### src/rtl/uart_rx_framed.sv
// Purpose: UART receiver, 5-9 data bits, none/odd/even parity, 1-2 stop bits, 3-sample majority vote per bit.
// Latency: data_valid rises (N-1)*CLK_PER_BIT + CLK_PER_BIT/2 + 4 cycles after the pin's falling start edge.
// Backpressure: one holding register; a frame completing while it is full and not being taken is dropped with an overrun pulse.
module uart_rx_framed #(
    parameter int DATA_BIT_COUNT = 8,
    parameter int PARITY_MODE    = 0,
    parameter int STOP_BIT_COUNT = 1,
    parameter int CLK_PER_BIT    = 16
) (
    input  logic                      clk,
    input  logic                      rst_n,
    input  logic                      serial,
    output logic                      data_valid,
    input  logic                      data_ready,
    output logic [DATA_BIT_COUNT-1:0] data,
    output logic                      parity_err,
    output logic                      frame_err,
    output logic                      break_det,
    output logic                      overrun
);

    localparam int CW  = $clog2(CLK_PER_BIT);
    localparam int BW  = $clog2(DATA_BIT_COUNT + 1);
    localparam int MID = CLK_PER_BIT / 2;

    localparam logic [CW-1:0] CNT_LAST  = CW'(CLK_PER_BIT - 1);
    localparam logic [CW-1:0] CNT_S0    = CW'(MID - 1);
    localparam logic [CW-1:0] CNT_S1    = CW'(MID);
    localparam logic [CW-1:0] CNT_DEC   = CW'(MID + 1);
    localparam logic [CW-1:0] CNT_ONE   = CW'(1);
    localparam logic [BW-1:0] DATA_LAST = BW'(DATA_BIT_COUNT - 1);
    localparam logic [BW-1:0] STOP_LAST = BW'(STOP_BIT_COUNT - 1);

    typedef enum logic [2:0] {
        S_IDLE,
        S_START,
        S_DATA,
        S_PARITY,
        S_STOP,
        S_WAIT_HIGH
    } state_t;

    logic                      r_sync1;
    logic                      r_sync2;
    state_t                    r_state;
    logic [CW-1:0]             r_cnt;
    logic [BW-1:0]             r_bit_idx;
    logic [DATA_BIT_COUNT-1:0] r_shift;
    logic                      r_samp0;
    logic                      r_samp1;
    logic                      r_par_bit;
    logic                      r_ferr;
    logic                      r_data_valid;
    logic [DATA_BIT_COUNT-1:0] r_data;
    logic                      r_parity_err;
    logic                      r_frame_err;
    logic                      r_break_det;
    logic                      r_overrun;

    logic                      w_serial_s;
    logic                      w_maj;
    logic                      w_decide;
    logic [CW-1:0]             w_cnt_next;
    logic                      w_frame_err;
    logic                      w_par_xor;
    logic                      w_par_err;
    logic                      w_is_break;
    logic                      w_can_load;

    assign w_serial_s  = r_sync2;
    // Third sample is the live synchronised line in the decision cycle.
    assign w_maj       = (r_samp0 & r_samp1) | (r_samp0 & w_serial_s) | (r_samp1 & w_serial_s);
    assign w_decide    = (r_cnt == CNT_DEC);
    assign w_cnt_next  = (r_cnt == CNT_LAST) ? '0 : r_cnt + 1'b1;
    // Only meaningful in the last stop-bit decision cycle.
    assign w_frame_err = r_ferr | ~w_maj;
    assign w_par_xor   = (^r_shift) ^ r_par_bit;
    assign w_par_err   = (PARITY_MODE == 1) ? ~w_par_xor :
                         (PARITY_MODE == 2) ?  w_par_xor : 1'b0;
    assign w_is_break  = w_frame_err && (r_shift == '0) && ((PARITY_MODE == 0) || !r_par_bit);
    // The holding register can take a new frame if empty or being emptied this very cycle.
    assign w_can_load  = !r_data_valid || data_ready;

    // Two-flop synchroniser for the asynchronous RX pin, idling high.
    always_ff @(posedge clk) begin
        if (!rst_n) begin
            r_sync1 <= 1'b1;
            r_sync2 <= 1'b1;
        end else begin
            r_sync1 <= serial;
            r_sync2 <= r_sync1;
        end
    end

    // Frame FSM, bit sampling, and the valid/ready holding register with its flags.
    always_ff @(posedge clk) begin
        if (!rst_n) begin
            r_state      <= S_IDLE;
            r_cnt        <= '0;
            r_bit_idx    <= '0;
            r_shift      <= '0;
            r_samp0      <= 1'b1;
            r_samp1      <= 1'b1;
            r_par_bit    <= 1'b0;
            r_ferr       <= 1'b0;
            r_data_valid <= 1'b0;
            r_data       <= '0;
            r_parity_err <= 1'b0;
            r_frame_err  <= 1'b0;
            r_break_det  <= 1'b0;
            r_overrun    <= 1'b0;
        end else begin
            r_overrun <= 1'b0;
            if (r_data_valid && data_ready) begin
                r_data_valid <= 1'b0;
            end
            if (r_cnt == CNT_S0) begin
                r_samp0 <= w_serial_s;
            end
            if (r_cnt == CNT_S1) begin
                r_samp1 <= w_serial_s;
            end
            case (r_state)
                S_IDLE: begin
                    r_bit_idx <= '0;
                    r_shift   <= '0;
                    r_ferr    <= 1'b0;
                    r_par_bit <= 1'b0;
                    // The cycle that first sees the line low is cnt = 0 of the start bit.
                    if (!w_serial_s) begin
                        r_state <= S_START;
                        r_cnt   <= CNT_ONE;
                    end else begin
                        r_cnt   <= '0;
                    end
                end
                S_START: begin
                    r_cnt <= w_cnt_next;
                    if (w_decide) begin
                        r_state <= w_maj ? S_IDLE : S_DATA;
                    end
                end
                S_DATA: begin
                    r_cnt <= w_cnt_next;
                    if (w_decide) begin
                        r_shift <= {w_maj, r_shift[DATA_BIT_COUNT-1:1]};
                        if (r_bit_idx == DATA_LAST) begin
                            r_bit_idx <= '0;
                            r_state   <= (PARITY_MODE != 0) ? S_PARITY : S_STOP;
                        end else begin
                            r_bit_idx <= r_bit_idx + 1'b1;
                        end
                    end
                end
                S_PARITY: begin
                    r_cnt <= w_cnt_next;
                    if (w_decide) begin
                        r_par_bit <= w_maj;
                        r_state   <= S_STOP;
                    end
                end
                S_STOP: begin
                    r_cnt <= w_cnt_next;
                    if (w_decide) begin
                        if (r_bit_idx == STOP_LAST) begin
                            // Commit: load overrides the plain hand-off clear above.
                            if (w_can_load) begin
                                r_data_valid <= 1'b1;
                                r_data       <= w_is_break ? '0 : r_shift;
                                r_parity_err <= w_par_err;
                                r_frame_err  <= w_frame_err;
                                r_break_det  <= w_is_break;
                            end else begin
                                r_overrun    <= 1'b1;
                            end
                            r_state <= w_frame_err ? S_WAIT_HIGH : S_IDLE;
                        end else begin
                            r_ferr    <= w_frame_err;
                            r_bit_idx <= r_bit_idx + 1'b1;
                        end
                    end
                end
                S_WAIT_HIGH: begin
                    // A line stuck low yields one frame, then waits here for the line to recover.
                    if (w_serial_s) begin
                        r_state <= S_IDLE;
                    end
                end
                default: begin
                    r_state <= S_IDLE;
                end
            endcase
        end
    end

    assign data_valid = r_data_valid;
    assign data       = r_data;
    assign parity_err = r_parity_err;
    assign frame_err  = r_frame_err;
    assign break_det  = r_break_det;
    assign overrun    = r_overrun;

endmodule
### config.mk
export PLATFORM = ihp-sg13g2
export DESIGN_NAME = uart_rx_framed
export DESIGN_NICKNAME = d
export VERILOG_FILES = /design/src/rtl/uart_rx_framed.sv
export SDC_FILE = /design/constraint.sdc
export NUM_CORES = 1
export LEC_CHECK = 0
export ABC_AREA = 1
export BUFFER_PORTS_ARGS = -buffer_cell sg13g2_buf_2
export CAP_MARGIN = 40
export CORE_ASPECT_RATIO = 0.5
export CORE_MARGIN = 22
export CORE_UTILIZATION = 30
export CTS_CLUSTER_SIZE = 4
export DETAILED_ROUTE_END_ITERATION = 16
export HOLD_SLACK_MARGIN = 0.08
export PLACE_DENSITY = 0.45
export SYNTH_ARGS = -nofsm -noshare
export SYNTH_HDL_FRONTEND = slang
export SYNTH_SLANG_ARGS = --single-unit
export TNS_END_PERCENT = 10
### constraint.sdc
create_clock -name clk -period 1.4 [get_ports clk]
set_clock_uncertainty 0.1 [all_clocks]
set_input_delay 0.21 -clock clk [delete_from_list [all_inputs] [get_ports clk]]
set_output_delay 0.21 -clock clk [all_outputs]
set_load 0.05 [all_outputs]
==> results of run 1 <==
-- where the power goes --
part / total [mW] / switching (mW) / internal, mW
clock network: 0.766 / 0.286 / 0.480
registers: 1.77 / 0.135 / 1.63
logic: 1.02 / 0.661 / 0.363
total: 3.56 / 1.08 / 2.48
-- path summary, 6_finish.rpt --
kind	slack, ns	depth (start not counted)	to
min reg2reg	0.16	1	r_sync2
max	0.14	6	data[2]
min	0.1	2	r_sync1
max reg2reg	0.14	6	data[2]
-- flip-flops by register name (all words and copies together), names as in the netlist, 3 cells and up --
signal     cells
r_cnt          4
r_bit_idx      4
r_shift        8
r_state        3
data           8
-- critical path, cell delays in order, from the launching register on --
cell	delay [ns]
dfrbpq_1	0.27
inv_1	0.15
nor3_2	0.10
nand3_1	0.17
buf_1	0.18
o21ai_1	0.12
a21oi_1	0.05
-- placed cells by master (no fill, tap or decap) --
| cell type | n |
|---|---|
| and2_1 | 1 |
| nand2_1 | 31 |
| buf_1 | 11 |
| nand2b_1 | 5 |
| and3_1 | 1 |
| tielo | 1 |
| nor3_2 | 4 |
| inv_4 | 4 |
| nor4_1 | 2 |
| tiehi | 36 |
| nor2_2 | 7 |
| o21ai_1 | 17 |
| a21oi_2 | 3 |
| inv_1 | 29 |
| nor2b_1 | 4 |
| buf_8 | 9 |
| nor3_1 | 9 |
| inv_2 | 1 |
| buf_2 | 15 |
| nand2b_2 | 1 |
| nand2_2 | 9 |
| a21oi_1 | 25 |
| dfrbpq_1 | 36 |
| nand3_1 | 15 |
| nor2_1 | 26 |
| nand3b_1 | 1 |
-- through the flow --
step | cells | util [%] | area [um^2] | worst slack, ns
after floorplan | 269 | - | 3710 | 0.3731
after global placement | 290 | 35.64 | 3883 | 0.1552
after detailed placement | 290 | 35.64 | 3883 | 0.1525
after CTS | 303 | 37.79 | 4117 | 0.1441
after global routing | 303 | 37.79 | 4117 | 0.04139
final | 303 | 37.79 | 4117 | 0.1409
-- layer usage --
layer   wire length (um)  up-vias  GRT usage, %  part of all wire, %
Metal1                 -      886             -                    -
Metal2              3170      680         8.585                   53
Metal4                15        0             0                 0.25
Metal3              2816        7         6.533                   47
Metal5                 0        -             0                    0
-- cell families after synthesis --
family,after synthesis
buffers and inverters,35
flip-flops,36
AO/OA/AOI/OAI,45
AND/OR/NAND/NOR,116
other,2
-- cell type report --
cell class	instances	area [um^2]
Clock buffer	9	212.3
Tie cell	37	268.5
Timing Repair Buffer	26	215.9
Multi-Input combinational cell	161	1448
Clock inverter	4	21.77
Inverter	30	186.9
Fill cell	730	6777
Sequential cell	36	1764
==> qor.yml, run 1 <==
routing:
  drtAntennaViolNets: 0
  drcViolationCount: 0
  wl_um: 6002
  first_pass_iters: 3
  post_drt_wl_per_cell_um: 19.81
  num_vias: 1573
  drtIter0Drc: 41
  viasPerCell: 5.191
sta:
  fmax_mhz: 794.2
  finalCritPeriodShare_pct: 89.93
  relSlewSlack_pct: 91.59
  maxSlewViolCount: 0
  setup_violations: 0
  fin_crit_ns: 1.259
  setup_tns_ns: 0
  drv_fanout: 0
  worst_pin_slew_ns: 0.2109
  whs_ns: 0.09981
  rsz0062_at_grt: "no"
  hold_viol_final: 0
floorplanning:
  core-area_mm2: 0.01089
  n_tap_cell: 0
  dieArea_mm2: 0.02348
  die_w_um: 195.8
  rows: 19
  start_util_pct: 31.73
  die_h_um: 119.9
  ios: 17
synthesis:
  syn_area_per_cell_um2: 14.77
  yosys.area.top_type: "dfrbpq_1"
  synth_compound_gate_area_share_pct: 12.28
  yosysMostFrequentCell: "dfrbpq_1"
  synth_common_cells: "dfrbpq_1, nand2_1, nor2_1"
  ys_seq_elements: 36
  synth_comb_area_leader: "simple AND/OR/NAND/NOR gates"
  synth_top_cell_area_share_pct: 51.02
  synthCells: 234
  ys_warn_count: 1
  ys_top_cells_by_area: "dfrbpq_1, a21oi_1, nand2_1"
  netlist_area_mm2: 0.003456
  yosysUniqueCellTypes: 25
  synth_xor_area_share_pct: 0
  yosys.area_share.simple_pct: 29.61
  post_synth_mux_area_share_pct: 0
  ys_seq_area_share_pct: 51.02
  synthFlopType: "dfrbpq_1"
cts:
  cts_resized: 0
  clock_latency_ns: 0.17
  cts_setup_buffers: 0
  root_buffer: "buf_8"
  cts_tree: "built"
  clkSinkCount: 36
  clkTransAtPathRegs_ns: 0.03
  clockBufferDepth: 2
  numCtsBuffers: 9
  holdBufCountCts: 0
  htree_levels: 3
critical_path:
  cp-start-kind: "register"
  crit_type: "register to register"
  reg2reg_from: "r_state[2]"
  required_ns: 1.35
  cp-startpoint: "r_state[2]"
  cp.arrival_ns: 1.21
  cp_max_fo: 8
  critPathCaptureType: "register"
pwr:
  leakagePower_nw: 434.5
  p_total_mw: 3.559
  powerDensity_mw_per_mm2: 864.4
  peakVddDrop_mv: 12.97
run:
  max_cap_violations: 0
layout:
  antennaDiodeCount: 0
  area_delta_synth_final_pct: 19.11
  drive_gt1_share_pct: 17.49
  nets: 305
placed_design:
  port_buffers: 15
  dpl.hpwl_um: 4629
  gp_congestion: 0.4782
global_route:
  grt_start_max_net_pins: 9
  grt_pass1_wl_um: 9943
  track_usage_pct: 3.716
  grt_overflow: 0
  grt_pass1_vias: 1702
  antenna_found_initial: 0
run_status:
  status: "complete, no violations"
hold_path:
  hold_class: "primary input to register"
  worstHoldStart: "serial"
No activity file was read; power rests on OpenSTA's default activity.
==> run 2: changes to the inputs <==
--- a/config.mk
+++ b/config.mk
@@ -14,7 +14,7 @@
 export CTS_CLUSTER_SIZE = 4
 export DETAILED_ROUTE_END_ITERATION = 16
 export HOLD_SLACK_MARGIN = 0.08
-export PLACE_DENSITY = 0.45
+export PLACE_DENSITY = 0.53
 export SYNTH_ARGS = -nofsm -noshare
 export SYNTH_HDL_FRONTEND = slang
 export SYNTH_SLANG_ARGS = --single-unit
==> run 2 against run 1 <==
  * Setup slack better by 0.023 ns
  * Critical path depth did not move
  * Combinational power hardly changed
  * Worst hold slack got worse by 0.0037 ns
  * First-iteration DRC count grew 100%
  * Final cell count decreased by 0.66%
  * Sequential power is essentially flat
  * Die area is the same
  * Critical endpoint unchanged
  * Largest power group unchanged
  * Highest routed layer unchanged
==> qor.yml, run 2 (same netlist as run 1, synthesis figures left out) <==
layout:
  layout_common_cells: "dfrbpq_1, tiehi, nand2_1"  # unchanged
  drive_gt1_share_pct: 17.61  # was 17.49%
  nets: 303  # was 305
  antennaDiodeCount: 0  # unchanged
  area_delta_synth_final_pct: 18.69  # was 19.11%
  fillerInstances: 728  # was 730
sta:
  relSlewSlack_pct: 91.25  # was 91.59%
  hold_viol_final: 0  # unchanged
  maxSlewViolCount: 0  # unchanged
  fin_crit_ns: 1.236  # was 1.259 ns
  fmax_mhz: 809.3  # was 794.2 MHz
  fin_ws_ns: 0.1644  # was 0.1409 ns
  finalCritPeriodShare_pct: 88.26  # was 89.93%
  drv_fanout: 0  # unchanged
  setup_violations: 0  # unchanged
  rsz0062_at_grt: "no"  # unchanged
  setup_tns_ns: 0  # unchanged
  worst_pin_slew_ns: 0.2195  # was 0.2109 ns
pwr:
  p_seq_share_pct: 50.0  # was 49.7%
  peakVddDrop_mv: 8.099  # was 12.97 mV
  p_sw_share_pct: 30.12  # was 30.41%
  leakagePower_nw: 435.5  # was 434.5 nW
  p_int_mw: 2.468  # was 2.476 mW
  power_frac_clock_pct: 21.7  # was 21.5%
  power_frac_comb_pct: 28.3  # was 28.8%
  powerDensity_mw_per_mm2: 861.2  # was 864.4 mW/mm^2
  p_total_mw: 3.533  # was 3.559 mW
  power.switching_mw: 1.064  # was 1.082 mW
global_route:
  grt_start_max_net_pins: 9  # unchanged
  track_usage_pct: 3.623  # was 3.716%
  antenna_found_initial: 0  # unchanged
  grt_pass1_wl_um: 9640  # was 9943 um
  grt_overflow: 0  # unchanged
  grt_pass1_vias: 1670  # was 1702
cts:
  root_buffer: "buf_8"  # unchanged
  cts_tree: "built"  # unchanged
  numCtsBuffers: 9  # unchanged
  clockBufferDepth: 2  # unchanged
  htree_levels: 3  # unchanged
  clkTransAtPathRegs_ns: 0.03  # about the same
  clkSinkCount: 36  # unchanged
  clock_latency_ns: 0.17  # about the same
  cts_resized: 0  # unchanged
  holdBufCountCts: 0  # unchanged
  cts_setup_buffers: 0  # unchanged
critical_path:
  cp_cell_sequence: "inv_1 -> nor3_2 -> nand3_1 -> buf_1 -> o21ai_1 -> a21oi_1"  # unchanged
  crit_path_top_delay_cell: "dfrbpq_1"  # unchanged
  required_ns: 1.35  # about the same
  critPathMaxStageDelay_ns: 0.27  # about the same
  critPathCaptureType: "register"  # unchanged
  cp_max_fo: 8  # unchanged
  critical_path.top_delay_family: "buffers and inverters"  # unchanged
  cp.arrival_ns: 1.19  # was 1.21 ns
  critical_path.n_buffers_inverters: 2  # unchanged
  crit_type: "register to register"  # unchanged
  cp-start-kind: "register"  # unchanged
placed_design:
  port_buffers: 15  # unchanged
  gp_congestion: 0.4842  # was 0.4782
  dpl.hpwl_um: 4357  # was 4629 um
  place_ws_ns: 0.1549  # was 0.1525 ns
floorplanning:
  n_tap_cell: 0  # unchanged
  dieArea_mm2: 0.02348  # unchanged
  die_w_um: 195.8  # unchanged
  ios: 17  # unchanged
  start_util_pct: 31.73  # unchanged
  core-area_mm2: 0.01089  # unchanged
  die_h_um: 119.9  # unchanged
  rows: 19  # unchanged
routing:
  num_vias: 1570  # was 1573
  first_pass_iters: 4  # was 3
  post_drt_wl_per_cell_um: 18.52  # was 19.81 um
  drcViolationCount: 0  # unchanged
  drtIter0Drc: 84  # was 41
  drtAntennaViolNets: 0  # unchanged
  wl_um: 5575  # was 6002 um
  viasPerCell: 5.216  # was 5.191
run:
  max_cap_violations: 0  # unchanged
run_status:
  status: "complete, no violations"  # unchanged
hold_path:
  hold_class: "primary input to register"  # unchanged
-- run 2: cell types whose count changed in the layout (fill, tap and decap cells not counted), sizes merged --
cell	change
buf	-2
-- run 2: stage by stage --
stage,cell area (um^2),hold WS (ns),utilization [%],std cells
global route,4102,0.08696,37.66,301
floorplan,3710,0.1526,-,269
CTS,4102,0.08463,37.66,301
finish,4102,0.09615,37.66,301
global placement,3868,0.1589,35.51,288
detailed placement,3868,0.1572,35.51,288
-- run 2: worst paths after layout --
path / startpoint / endpoint / slack [ns] / cells after the start
min: serial / r_sync1 / 0.1 / 2
min reg2reg: r_sync1 / r_sync2 / 0.16 / 1
max: r_state[2] / data[2] / 0.16 / 6
max reg2reg: r_state[2] / data[2] / 0.16 / 6
-- run 2: power groups by stage --
stage	Sequential [mW]	Clock [mW]	Combinational (mW)
after floorplan	1.74	0	0.800
final	1.77	0.768	0.999
after global placement	1.78	0	0.997
after CTS	1.76	0.791	1.01
after global routing	1.78	0.837	1.14
after detailed placement	1.78	0	1.00
-- run 2: layout make-up --
class,count,area (um^2),area share (%)
Timing Repair Buffer,24,201.4,4.909
Clock buffer,9,212.3,5.175
Tie cell,37,268.5,6.546
Multi-Input combinational cell,161,1448,35.29
Clock inverter,4,21.77,0.5307
Sequential cell,36,1764,42.99
Inverter,30,186.9,4.555
-- run 2: routing by layer --
metal / wire length (um) / GRT usage (%)
Metal2: 3060 / 9.037
Metal3: 2482 / 5.880
Metal4: 32 / 0
Metal5: 0 / 0
==> run 3: changes to the inputs <==
--- a/config.mk
+++ b/config.mk
@@ -5,7 +5,7 @@
 export SDC_FILE = /design/constraint.sdc
 export NUM_CORES = 1
 export LEC_CHECK = 0
-export ABC_AREA = 1
+export ABC_AREA = 0
 export BUFFER_PORTS_ARGS = -buffer_cell sg13g2_buf_2
 export CAP_MARGIN = 40
 export CORE_ASPECT_RATIO = 0.5
==> run 3 against run 2 <==
  * Critical path depth is the same
  * Via count increased by 1.9%
  * Global-route usage is 0.093 points lower
  * Die area decreased by 0.70%
  * Non-clock buffer count increased by 15
  * Final cell count decreased by 4.3%
  * Critical path type unchanged
  * Largest power group unchanged
  * Highest routed layer unchanged
==> qor.yml, run 3 <==
global_route:
  grt_start_max_net_pins: 9  # unchanged
  antenna_found_initial: 0  # unchanged
  grt_overflow: 0  # unchanged
  grt_pass1_vias: 1614  # was 1670
  grt_pass1_wl_um: 9201  # was 9640 um
  track_usage_pct: 3.531  # was 3.623%
floorplanning:
  die_w_um: 195.0  # was 195.8 um
  ios: 17  # unchanged
  rows: 19  # unchanged
  core-area_mm2: 0.01082  # was 0.01089 mm^2
  dieArea_mm2: 0.02331  # was 0.02348 mm^2
  start_util_pct: 31.61  # was 31.73%
  die_h_um: 119.5  # was 119.9 um
  n_tap_cell: 0  # unchanged
layout:
  multi_input_comb_area_mm2: 0.001464  # was 0.001448 mm^2
  finalInstanceArea_mm2: 0.004086  # was 0.004102 mm^2
  layout_common_cells: "dfrbpq_1, tiehi, nand2_1"  # unchanged
  area_delta_synth_final_pct: 19.41  # was 18.69%
  antennaDiodeCount: 0  # unchanged
  fillerInstances: 710  # was 728
  regArea_mm2: 0.001764  # unchanged
  nets: 290  # was 303
  drive_gt1_share_pct: 10.07  # was 17.61%
synthesis:
  synthFlopType: "dfrbpq_1"  # unchanged
  synth_top_cell_area_share_pct: 51.54  # was 51.02%
  yosysUniqueCellTypes: 30  # was 25
  ys_seq_area_share_pct: 51.54  # was 51.02%
  ys_seq_elements: 36  # unchanged
  ys_top_cells_by_area: "dfrbpq_1, a21oi_1, nand2_1"  # unchanged
  yosysMostFrequentCell: "dfrbpq_1"  # unchanged
  ys_warn_count: 1  # unchanged
  synthCells: 217  # was 234
  yosys.area.top_type: "dfrbpq_1"  # unchanged
  netlist_area_mm2: 0.003422  # was 0.003456 mm^2
  syn_area_per_cell_um2: 15.77  # was 14.77 um^2
  synth_common_cells: "dfrbpq_1, nand2_1, a21oi_1"  # was dfrbpq_1, nand2_1, nor2_1
sta:
  setup_violations: 0  # unchanged
  drv_fanout: 0  # unchanged
  fin_crit_ns: 1.285  # was 1.236 ns
  maxSlewViolCount: 0  # unchanged
  whs_ns: 0.1646  # was 0.09615 ns
  worst_pin_slew_ns: 0.2895  # was 0.2195 ns
  setup_tns_ns: 0  # unchanged
  fmax_mhz: 778.5  # was 809.3 MHz
  finalCritPeriodShare_pct: 91.76  # was 88.26%
  hold_viol_final: 0  # unchanged
  relSlewSlack_pct: 88.45  # was 91.25%
  rsz0062_at_grt: "no"  # unchanged
cts:
  root_buffer: "buf_8"  # unchanged
  clock_latency_ns: 0.17  # about the same
  numCtsBuffers: 9  # unchanged
  cts_tree: "built"  # unchanged
  clkSinkCount: 36  # unchanged
  clockBufferDepth: 2  # unchanged
  clkTransAtPathRegs_ns: 0.03  # about the same
  htree_levels: 3  # unchanged
placed_design:
  placed_area_mm2: 0.003827  # was 0.003868 mm^2
  dpl.hpwl_um: 4342  # was 4357 um
  port_buffers: 15  # unchanged
  gp_congestion: 0.4738  # was 0.4842
pwr:
  p_sw_share_pct: 16.48  # was 30.12%
  powerDensity_mw_per_mm2: 561.5  # was 861.2 mW/mm^2
  power_frac_clock_pct: 33.4  # was 21.7%
  p_seq_share_pct: 61.2  # was 50.0%
  p_int_mw: 1.916  # was 2.468 mW
  p_total_mw: 2.294  # was 3.533 mW
  peakVddDrop_mv: 5.910  # was 8.099 mV
  leakagePower_nw: 432.8  # was 435.5 nW
  power.switching_uw: 378.0  # was 1.064 mW
  power_frac_comb_pct: 5.5  # was 28.3%
routing:
  wl_um: 5773  # was 5575 um
  viasPerCell: 5.556  # was 5.216
  drtIter0Drc: 60  # was 84
  num_vias: 1600  # was 1570
  first_pass_iters: 4  # unchanged
  post_drt_wl_per_cell_um: 20.05  # was 18.52 um
  drtAntennaViolNets: 0  # unchanged
  drcViolationCount: 0  # unchanged
run_status:
  status: "complete, no violations"  # unchanged
critical_path:
  cp-startpoint: "r_cnt[3]"  # was r_state[2]
  cp_max_fo: 6  # was 8
  endpoint: "break_det"  # was data[2]
  cp-start-kind: "register"  # unchanged
  required_ns: 1.35  # about the same
  r2r_cells: 6  # unchanged
  r2r_setup_slack_ns: 0.12  # was 0.16 ns
  r2r-end: "break_det"  # was data[2]
  crit_type: "register to register"  # unchanged
  critPathCaptureType: "register"  # unchanged
  cp.arrival_ns: 1.23  # was 1.19 ns
  reg2reg_from: "r_cnt[3]"  # was r_state[2]
hold_path:
  hold_class: "register to register"  # was primary input to register
run:
  max_cap_violations: 0  # unchanged
[run 3: changes by cell type after synthesis, moves of 5 or more]
cell      delta
inv_1       -19
nand2b_1    +12
nand4_1     +11
nand2_2      -9
nor2_1       -9
nor2_2       -7
buf_1        +6
nor3_1       -6
nand3_1      -5
[run 3: what timing repair did]
action,CTS,global route
resized for setup,0,1
hold buffers,0,1
setup buffers,0,1
endpoints found under the hold margin,0,1
endpoints found under the setup margin,0,3
[run 3: through the flow]
step | setup slack (ns) | util [%] | std cells
detailed placement | 0.07717 | 35.35 | 273
finish | 0.1154 | 37.75 | 288
floorplan | 0.1899 | - | 252
CTS | 0.06131 | 37.51 | 286
global placement | 0.1061 | 35.35 | 273
global route | 0.01434 | 37.75 | 288
[run 3: cell families (layout without fill, tap and decap cells)]
kind of cell / after synthesis / in the layout / share of synthesized area (%)
mux: 2 / 2 / 1.060
buf+inv: 22 / 58 / 5.249
flops: 36 / 36 / 51.54
simple gates: 104 / 104 / 27.20
compound gates: 48 / 48 / 13.25
xor+xnor: 3 / 3 / 1.273
other cells: 2 / 37 / 0.4242
[run 3: layout make-up]
class	count	share of cell area, %
Clock buffer	9	5.195
Timing Repair Buffer	39	7.904
Clock inverter	4	0.5329
Inverter	6	0.7993
Tie cell	37	6.572
Sequential cell	36	43.16
Multi-Input combinational cell	157	35.83
[run 3: worst max-delay path: stages (launching register included)]
cell      delay [ns]
dfrbpq_1        0.21
nor2b_2         0.17
nand4_1         0.18
nor3_2          0.18
buf_1           0.11
nand4_1         0.11
a21oi_1         0.09
[run 3: power by group through the flow]
stage | Sequential, mW | Clock, mW | Combinational [mW]
finish | 1.40 | 0.765 | 0.126
global route | 1.40 | 0.832 | 0.140
CTS | 1.40 | 0.789 | 0.122
detailed placement | 1.41 | 0 | 0.121
global placement | 1.41 | 0 | 0.121
floorplan | 1.41 | 0 | 0.0946
[run 3: how the worst min path moves through the flow]
stage	from	slack, ns	cells past startpoint	end
after global placement	r_sync1	0.15	1	r_sync2
after detailed placement	r_sync1	0.16	1	r_sync2
after floorplan	r_sync1	0.15	1	r_sync2
final	r_sync1	0.16	1	r_sync2
after CTS	serial	0.08	2	r_sync1
after global routing	data_ready	0.16	3	overrun
[run 3: per-layer routing]
metal   routed length [um]  global-route usage, %  part of all wire, %  up-vias
Metal5                   0                      0                    0        -
Metal3                2510                  5.887                   43       21
Metal2                3169                  8.591                   55      695
Metal1                   -                      -                    -      884
Metal4                  93                      0                  1.6        0
